--- config.mk ---
export PLATFORM = asap7
export DESIGN_NAME = loop_buffer_replay
export DESIGN_NICKNAME = d
export VERILOG_FILES = /design/src/rtl/loop_buffer_replay.sv
export SDC_FILE = /design/constraint.sdc
export NUM_CORES = 2
export LEC_CHECK = 0
export BUFFER_PORTS_ARGS = -buffer_cell BUFx2_ASAP7_75t_R
export CELL_PAD_IN_SITES_DETAIL_PLACEMENT = 1
export CELL_PAD_IN_SITES_GLOBAL_PLACEMENT = 1
export CORE_MARGIN = 1
export CORE_UTILIZATION = 53
export CORNER = TC
export CTS_BUF_LIST = BUFx2_ASAP7_75t_R
export CTS_CLUSTER_DIAMETER = 20
export DETAILED_ROUTE_END_ITERATION = 12
export GPL_TIMING_DRIVEN = 0
export HOLD_SLACK_MARGIN = 3.0
export PLACE_DENSITY_LB_ADDON = 0.15
export SYNTH_ARGS = -nofsm -noshare
export SYNTH_HDL_FRONTEND = slang
export SYNTH_SLANG_ARGS = --single-unit
--- constraint.sdc ---
# times in ps, capacitances in fF
create_clock -name clk -period 480 [get_ports clk]
set_input_delay 96 -clock clk [delete_from_list [all_inputs] [get_ports clk]]
set_output_delay 96 -clock clk [all_outputs]
set_load 5 [all_outputs]
--- src/rtl/loop_buffer_replay.sv ---
// loop_buffer_replay: instruction store and replay engine for the stream loop
// detector. It captures the fetched loop body while the detector is buffering,
// then replays it in order (wrapping at the loop end) to IFID while fetch is
// blocked. A flush from the detector invalidates the buffer.
//
// Optional feature macro: LOOP_BUF_ITER_CNT_EN builds the replay lap counter;
// when undefined, iter_count is tied to 0.
//
// Ports:
//   clk, reset            clock, asynchronous active-high reset
//   buf_start             pulse: (re)start capturing a loop body
//   wr_valid/instr/pc     fetched instruction to capture
//   buf_close             pulse: closing back-branch reached
//   reuse_en              level: replay the captured loop
//   flush                 invalidate buffer, return to idle
//   rd_ready              IFID can accept
//   rd_valid/instr/pc     replayed instruction (registered)
//   loaded                buffer holds a closed loop
//   overflow              capture exceeded DEPTH (sticky)
//   iter_count            completed replay laps (saturating)
module loop_buffer_replay #(
  parameter int unsigned DEPTH = 32,
  parameter int unsigned AW    = 5
) (
  input  logic        clk,
  input  logic        reset,
  input  logic        buf_start,
  input  logic        wr_valid,
  input  logic [31:0] wr_instr,
  input  logic [31:0] wr_pc,
  input  logic        buf_close,
  input  logic        reuse_en,
  input  logic        flush,
  input  logic        rd_ready,
  output logic        rd_valid,
  output logic [31:0] rd_instr,
  output logic [31:0] rd_pc,
  output logic        loaded,
  output logic        overflow,
  output logic [15:0] iter_count
);

  localparam int unsigned PW = AW + 1;
  localparam int unsigned DW = 64;

  typedef enum logic [1:0] {S_IDLE, S_FILL, S_READY, S_REPLAY} state_e;

  state_e        state_q, state_d;
  logic [PW-1:0] wptr_q, wptr_d;
  logic [PW-1:0] len_q, len_d;
  logic [AW-1:0] rptr_q, rptr_d;
  logic          rd_valid_q, rd_valid_d;
  logic [31:0]   rd_instr_q, rd_instr_d;
  logic [31:0]   rd_pc_q, rd_pc_d;
  logic          loaded_q, loaded_d;
  logic          overflow_q, overflow_d;

  logic          mem_we;
  logic [AW-1:0] mem_raddr;
  logic [DW-1:0] mem_rdata;
  logic [DW-1:0] mem [DEPTH];

  logic          hs;
  logic [PW-1:0] rptr_inc;
  logic [AW-1:0] rptr_wrap;

  assign hs        = rd_valid_q & rd_ready;
  assign rptr_inc  = PW'(rptr_q) + PW'(1);
  assign rptr_wrap = (rptr_inc == len_q) ? '0 : rptr_inc[AW-1:0];
  // Replay always starts at entry 0; otherwise read the next pointer.
  assign mem_raddr = (state_q == S_READY) ? '0 : rptr_q;
  assign mem_rdata = mem[mem_raddr];

  // Loop body storage; contents are never reset.
  always_ff @(posedge clk) begin
    if (mem_we) mem[wptr_q[AW-1:0]] <= {wr_pc, wr_instr};
  end

  // Next-state and datapath control.
  always_comb begin
    state_d    = state_q;
    wptr_d     = wptr_q;
    len_d      = len_q;
    rptr_d     = rptr_q;
    rd_valid_d = rd_valid_q;
    rd_instr_d = rd_instr_q;
    rd_pc_d    = rd_pc_q;
    loaded_d   = loaded_q;
    overflow_d = overflow_q;
    mem_we     = 1'b0;

    if (flush || buf_start) begin
      state_d    = flush ? S_IDLE : S_FILL;
      wptr_d     = '0;
      rptr_d     = '0;
      rd_valid_d = 1'b0;
      loaded_d   = 1'b0;
      overflow_d = 1'b0;
    end else begin
      case (state_q)
        S_FILL: begin
          if (wr_valid && (wptr_q == PW'(DEPTH))) begin
            overflow_d = 1'b1;
            state_d    = S_IDLE;
          end else begin
            if (wr_valid) begin
              mem_we = 1'b1;
              wptr_d = wptr_q + PW'(1);
            end
            if (buf_close) begin
              // Same-cycle capture counts toward the loop length.
              len_d = wptr_q + PW'(wr_valid);
              if (len_d == '0) begin
                state_d = S_IDLE;
              end else begin
                state_d  = S_READY;
                loaded_d = 1'b1;
              end
            end
          end
        end
        S_READY: begin
          if (reuse_en) begin
            state_d    = S_REPLAY;
            rd_valid_d = 1'b1;
            rd_instr_d = mem_rdata[31:0];
            rd_pc_d    = mem_rdata[63:32];
            rptr_d     = (len_q == PW'(1)) ? '0 : AW'(1);
          end
        end
        S_REPLAY: begin
          if (!reuse_en) begin
            state_d    = S_READY;
            rd_valid_d = 1'b0;
          end else if (hs) begin
            rd_instr_d = mem_rdata[31:0];
            rd_pc_d    = mem_rdata[63:32];
            rptr_d     = rptr_wrap;
          end
        end
        default: ;
      endcase
    end
  end

  // State and output registers.
  always_ff @(posedge clk or posedge reset) begin
    if (reset) begin
      state_q    <= S_IDLE;
      wptr_q     <= '0;
      len_q      <= '0;
      rptr_q     <= '0;
      rd_valid_q <= 1'b0;
      rd_instr_q <= '0;
      rd_pc_q    <= '0;
      loaded_q   <= 1'b0;
      overflow_q <= 1'b0;
    end else begin
      state_q    <= state_d;
      wptr_q     <= wptr_d;
      len_q      <= len_d;
      rptr_q     <= rptr_d;
      rd_valid_q <= rd_valid_d;
      rd_instr_q <= rd_instr_d;
      rd_pc_q    <= rd_pc_d;
      loaded_q   <= loaded_d;
      overflow_q <= overflow_d;
    end
  end

`ifdef LOOP_BUF_ITER_CNT_EN
  logic [15:0] iter_q, iter_d;
  logic        iter_inc;

  // rptr already points past the handshaken entry; zero means it was the last.
  assign iter_inc = (state_q == S_REPLAY) & reuse_en & hs & (rptr_q == '0)
                  | (state_q == S_REPLAY) & ~reuse_en & hs & (rptr_q == '0);

  always_comb begin
    iter_d = iter_q;
    if (flush || buf_start) iter_d = '0;
    else if (iter_inc && (iter_q != 16'hFFFF)) iter_d = iter_q + 16'd1;
  end

  always_ff @(posedge clk or posedge reset) begin
    if (reset) iter_q <= '0;
    else       iter_q <= iter_d;
  end

  assign iter_count = iter_q;
`else
  assign iter_count = '0;
`endif

  assign rd_valid = rd_valid_q;
  assign rd_instr = rd_instr_q;
  assign rd_pc    = rd_pc_q;
  assign loaded   = loaded_q;
  assign overflow = overflow_q;

endmodule

Yosys cells after proc, flatten, opt, wreduce, memory -nomap -nowiden
Memory sizes are Yosys's and may differ from the RTL's.
Index checks and enable logic that the tools add are counted.
- add/sub/neg operators: 3
- multiply operators: 0
- divide/modulo/power cells: 0
- $lt $le $gt $ge: 0
- equality and inequality tests: 16
- shift operators: 0
- mux-type cells: 46
- bitwise gates (word level): 3
- reductions and logical operators: 18
- operators with widths (operator ; count):
    2-to-1 mux 32 bit ; 6
    case mux 32 bit (2 select lines) ; 2
    2-to-1 mux 5 bit ; 6
    2-to-1 mux 6 bit ; 4
    2-to-1 mux 1 bit ; 19
    AND reduction 4 bit ; 4
    2-to-1 mux 2 bit ; 6
    inequality test 2 bit, second input constant ; 5
    case mux 5 bit (2 select lines) ; 1
    nonzero test 2 bit ; 5
    inequality test 3 bit, second input constant ; 3
    adder 5 x 1 -> 6 bit, second input constant ; 1
    adder 6 x 1 -> 6 bit ; 1
    adder 6 x 1 -> 6 bit, second input constant ; 1
    equality test 6 x 1 -> 1 bit, second input constant ; 1
    equality test 6 bit ; 1
    equality test 6 bit, second input constant ; 1
    logical NOT 6 bit ; 1
    case mux 2 bit (3 select lines) ; 1
    AND reduction 3 bit ; 2
    AND reduction 5 bit ; 1
    equality test 2 bit, second input constant ; 2
    inequality test 4 bit, second input constant ; 1
    nonzero test 4 bit ; 1
    other kinds (9) ; 10
- register bits: 86
- latch bits: 0
- RAM bits: 2048
- bits in read-only memories: 0
- input port bits: 72
- output and inout port bits: 83
- memories kept: 1
- memory list (memory ; words ; bits a word ; read ports ; clocked after Yosys merged registers in ; wr ports ; line ; RTL):
    mem ; 32 ; 64 ; 1 ; 0 ; 1 ; 61 ; logic [DW-1:0] mem [DEPTH];

Longest topological paths before layout
- depth after elaboration: 7
- depth in mapped cells: 11
- depth with buffers taken out: 6

Least setup slack after synthesis
No wires, ideal clock.
- kind: input to register
- from: in wr_valid
- to: mem mem[31][17]
- setup time: 18.0 ps
- arrival: 376.4 ps
- setup slack: 85.6 ps
- cell stages on the path: 9
- path through: BUFx2 INVx1 OR5x1 OR3x1 OR3x1 BUFx2 BUFx3 NAND2x1 OA21x2
- cells in the longest elaborated chain, start to end: 6
- elaborated cells on any way between the ends: 7
- those cells by class: mux (6); reduce/logical (1)
- RTL lines (item ; line ; RTL):
    start: declaration ; 28 ; input logic wr_valid,
    2-to-1 mux 1 bit or logical AND 1 bit (tied branches) ; 106, 102 ;
    2-to-1 mux 1 bit (*) ; 102 ; if (wr_valid && (wptr_q == PW'(DEPTH))) begin
    2-to-1 mux 1 bit (*) ; 100 ; case (state_q)
    2-to-1 mux 1 bit (*) ; 92 ; if (flush || buf_start) begin
    2-to-1 mux 1 bit (*) ; 76 ; if (mem_we) mem[wptr_q[AW-1:0]] <= {wr_pc, wr_instr};
    2-to-1 mux 1 bit (implied by the code) (*) ; 76 ;
    end: declaration ; 61 ;
Every way passes the cells marked *; elsewhere a longest branch is shown, timed or not.

Final worst setup path
- from: reg state_q[0]
- to: mem mem[1][54]
- cells in the longest elaborated chain, start to end: 5
- RTL lines (item ; line ; RTL):
    start: declaration ; 48 ; state_e state_q, state_d;
    start signal: assignment ; 159 ; state_q <= state_d;
    equality test 2 x 1 -> 1 bit ; 100 ;
    2-to-1 mux 1 bit ; 100 ;
    2-to-1 mux 1 bit ; 92 ;
    2-to-1 mux 1 bit ; 76 ;
    2-to-1 mux 1 bit (implied by the code) ; 76 ;
Every way passes these cells.

==> results_tabular.tex <==
\begin{tabular}{lr}
\hline
Metric & Value \\
\hline
\multicolumn{2}{l}{\textbf{Run status}} \\
Status & complete, but fails checks \\
Failing checks & negative setup slack \\
\multicolumn{2}{l}{\textbf{Floorplan}} \\
Initial standard-cell utilization of the core & 53.4\% \\
Core ar. & 2650 sq um \\
Y dimension of the die & 53.6 microns \\
IO Count & 155 \\
Std cell rows & 190 \\
Die outline area & 2880 sq um \\
Die extent in x & 53.6 microns \\
\multicolumn{2}{l}{\textbf{Drt}} \\
DRC errors left & 0 \\
Via-per-instance ratio & 9.17 \\
Drt first pass iters & 6 \\
Number of violations reported at the end of detailed-routing iteration 0 & 2532 \\
DRT antenna net count & 0 \\
Total length of routed wires & 52800 microns \\
Via Count & 112561 \\
Per-cell routed wire length & 4.30 microns \\
\multicolumn{2}{l}{\textbf{Clock tree}} \\
Number of buffers added by the clock tree synthesis step & 375 \\
Clock transition time at the flip-flop clock pins of the worst setup and hold paths & 28 ps \\
Clock latency on the worst-skew pair & 190 ps \\
CTS sink count & 2134 \\
Worst-case clock buffer depth & 4 \\
CTS tree & done \\
CTS H-tree lvls & 5 \\
Clock root buffer & BUFx2 \\
\multicolumn{2}{l}{\textbf{Power and ir drop}} \\
Tot Pwr & 9.15 mW \\
Power per Cell Area & 6010 nW/um\^{}2 \\
IR drop worst, VDD & 0.00183 V \\
Static leakage & 1620 nW \\
\multicolumn{2}{l}{\textbf{Worst setup path}} \\
Data required time at the worst endpoint & 651 ps \\
Crit-path slowest cell & BUFx2 \\
Delay of the slowest critical-path stage & 71 ps \\
Worst setup path category & reg2reg \\
Worst path arrival time & 663 ps \\
Highest net fanout along the worst path & 10 \\
Library cell appearing most often on the critical path & BUFx2 \\
Critical path capture point type & flip-flop \\
Sort of element at the start of the critical path & flip-flop \\
Worst-path cell chain & BUFx2 > INVx2 > AND2x2 > AND4x1 > AND2x2 > BUFx2 > BUFx2 > NOR2x1 > AO21x1 \\
\multicolumn{2}{l}{\textbf{Cells and area}} \\
Number of fillers in the final layout & 18656 \\
Share of cells above drive strength 1 & 41.0\% \\
Total number of nets in the final design & 11506 \\
Count of non-filler cells in the finished layout & 12271 \\
Core Util, Final & 57.6\% \\
Area of all placed cells without fillers & 1520 sq um \\
P\&R area growth vs syn & 7.80\% \\
Number of diodes added for antenna fixing & 0 \\
\multicolumn{2}{l}{\textbf{Timing}} \\
Least setup slack across all paths after layout & -11.7 ps \\
Clock Skew & 20.3 ps \\
Pin slew with the least headroom to its limit & 161 ps \\
Accumulated negative setup slack & -428 ps \\
Tcrit/Tclk final & 102\% \\
Slew Viols, Final & 0 \\
Finish-stage setup viols & 107 \\
Min cycle time layout & 492 ps \\
Highest attainable clock frequency & 2.03 GHz \\
Rel. slew slack & 49.6\% \\
Final Hold Fails & 0 \\
Final hold slack & 23.2 ps \\
Setup repair after global routing missed its margin & no \\
\multicolumn{2}{l}{\textbf{Logic synthesis}} \\
Sequential element share of the synthesized area & 44.6\% \\
Number of warnings reported in the yosys synthesis log & 1 \\
Area of the mapped netlist & 1410 sq um \\
Library cells used by synthesis & 45 \\
Syn Area/Cell & 0.136 sq um \\
Number of instances in the synthesized netlist & 10405 \\
Most used standard cells in the synthesized netlist & 2048 x DFFHQNx1, 1610 x AO21x1, 1476 x OA21x2 \\
Cell with the most instances after synthesis & DFFHQNx1 \\
Most instantiated flip-flop cell in the synthesis netlist & DFFHQNx1 \\
Synth Register Bits & 2134 \\
Largest area contributor in the netlist & DFFHQNx1 \\
Area contributors post-synth & DFFHQNx1 42\%, OA21x2 11\%, AO21x1 10\% \\
Yosys top cell area share & 42.3\% \\
Share of synthesized registers carrying an async set or reset & 4.03\% \\
\multicolumn{2}{l}{\textbf{Global routing}} \\
Global-route wire length before repair & 70700 microns \\
GR peak layer & M2 \\
M2 usage & 44.5\% \\
Via count of the first global-routing pass & 99009 \\
M4 usage in global routing & 9.78\% \\
Overall Global Routing Usage & 21.1\% \\
Largest net degree at the start of global routing & 33 \\
GRT Residual Overflow & 0 \\
M3 Track Usage GR & 42.7\% \\
\multicolumn{2}{l}{\textbf{Placed design}} \\
Cell Count Post-Placement & 11217 \\
Post-place instance area & 1440 sq um \\
Number of input and output port buffers inserted & 137 \\
Placed wire-length estimate after detailed placement & 37100 microns \\
Routability Congestion & 0.653 \\
Worst slack at placement & -90.9 ps \\
\multicolumn{2}{l}{\textbf{Job}} \\
Max-cap violations & 0 \\
\multicolumn{2}{l}{\textbf{Min path}} \\
Path type of the worst min-delay path & in2reg \\
\hline
\end{tabular}
area by class of cell:
cell class	count	area, sq um	area share (%)
multi-input cells	7024	691	45.4
tie cells	102	4.46	0.293
plain buffers	1090	86.0	5.65
clock buffers	588	42.9	2.82
repair buffers	553	41.7	2.74
well taps	572	16.7	1.10
inverters	154	6.78	0.445
clock inverters	54	3.66	0.240
flip-flops and latches	2134	630	41.4
report_power, final:
group	switching, mW	internal (mW)
clock	2.04	1.23
combinational	0.310	0.254
sequential	0.0517	5.26
total	2.40	6.75
logic make-up after synthesis:
kind of cell	count (synthesis)	synth area share, %
compound gates	4073	30.4
xor+xnor	11	0.125
buf+inv	1245	6.52
flops	2134	44.6
other cells	2	0.00619
simple gates	2940	18.3
what timing repair did:
| item | CTS | global route |
|---|---|---|
| setup buffers | 8 | 7 |
| pin swaps | 3 | 2 |
| endpoints found under the hold margin | 2157 | 45 |
| endpoints found under the setup margin | 169 | 292 |
| gates resized for setup | 26 | 22 |
| hold buffers | 377 | 21 |
layer usage:
layer	wire, microns	share of wire (%)
M7	87	0.16
M6	249	0.47
M5	2130	4.0
M4	8700	16
M3	24900	47
M2	16700	32
registers in the layout, indices dropped and copies added, names as in the netlist:
signal / count
rptr_q: 5
mem: 2048
rd_instr: 32
wptr_q: 6
loaded: 1
rd_valid: 1
rd_pc: 32
overflow: 1
len_q: 6
state_q: 2
placed cells by master, fill, tap and decap left out, drive strengths merged, types with 6 or more instances in the layout:
cell,instances
AO21,1610
AO221,253
AOI21,131
DFFHQN,2048
XNOR2,9
OA22,190
TIELO,16
BUF,2231
AOI22,65
AOI221,65
NAND2,1126
AND3,17
NOR2,1030
TIEHI,86
DFFASRHQN,86
OA211,73
OR4,10
INV,207
AO22,130
AO32,66
AND4,6
AND2,480
OA21,1476
OR2,253
OR3,10
worst paths after layout:
path / depth (start not counted) / startpoint / slack, ps / endpoint
min: 7 / wr_instr[13] / 23 / mem[29][13]
min in group asynchronous: 9 / reset / 33 / rd_instr[29]
max in group asynchronous: 11 / reset / 296 / rd_instr[0]
min reg2reg: 2 / mem[22][57] / 64 / mem[22][57]
max reg2reg: 9 / state_q[0] / -12 / mem[1][54]
max: 9 / state_q[0] / -12 / mem[1][54]
worst max-delay path: cells and delay by family (launching register included):
kind / cells / cell delay (ps)
AND/OR/NAND/NOR: 4 / 152
AO/OA/AOI/OAI: 1 / 25
buffers and inverters: 4 / 193
flip-flops: 1 / 60
No activity file was read; power rests on OpenSTA's default activity.
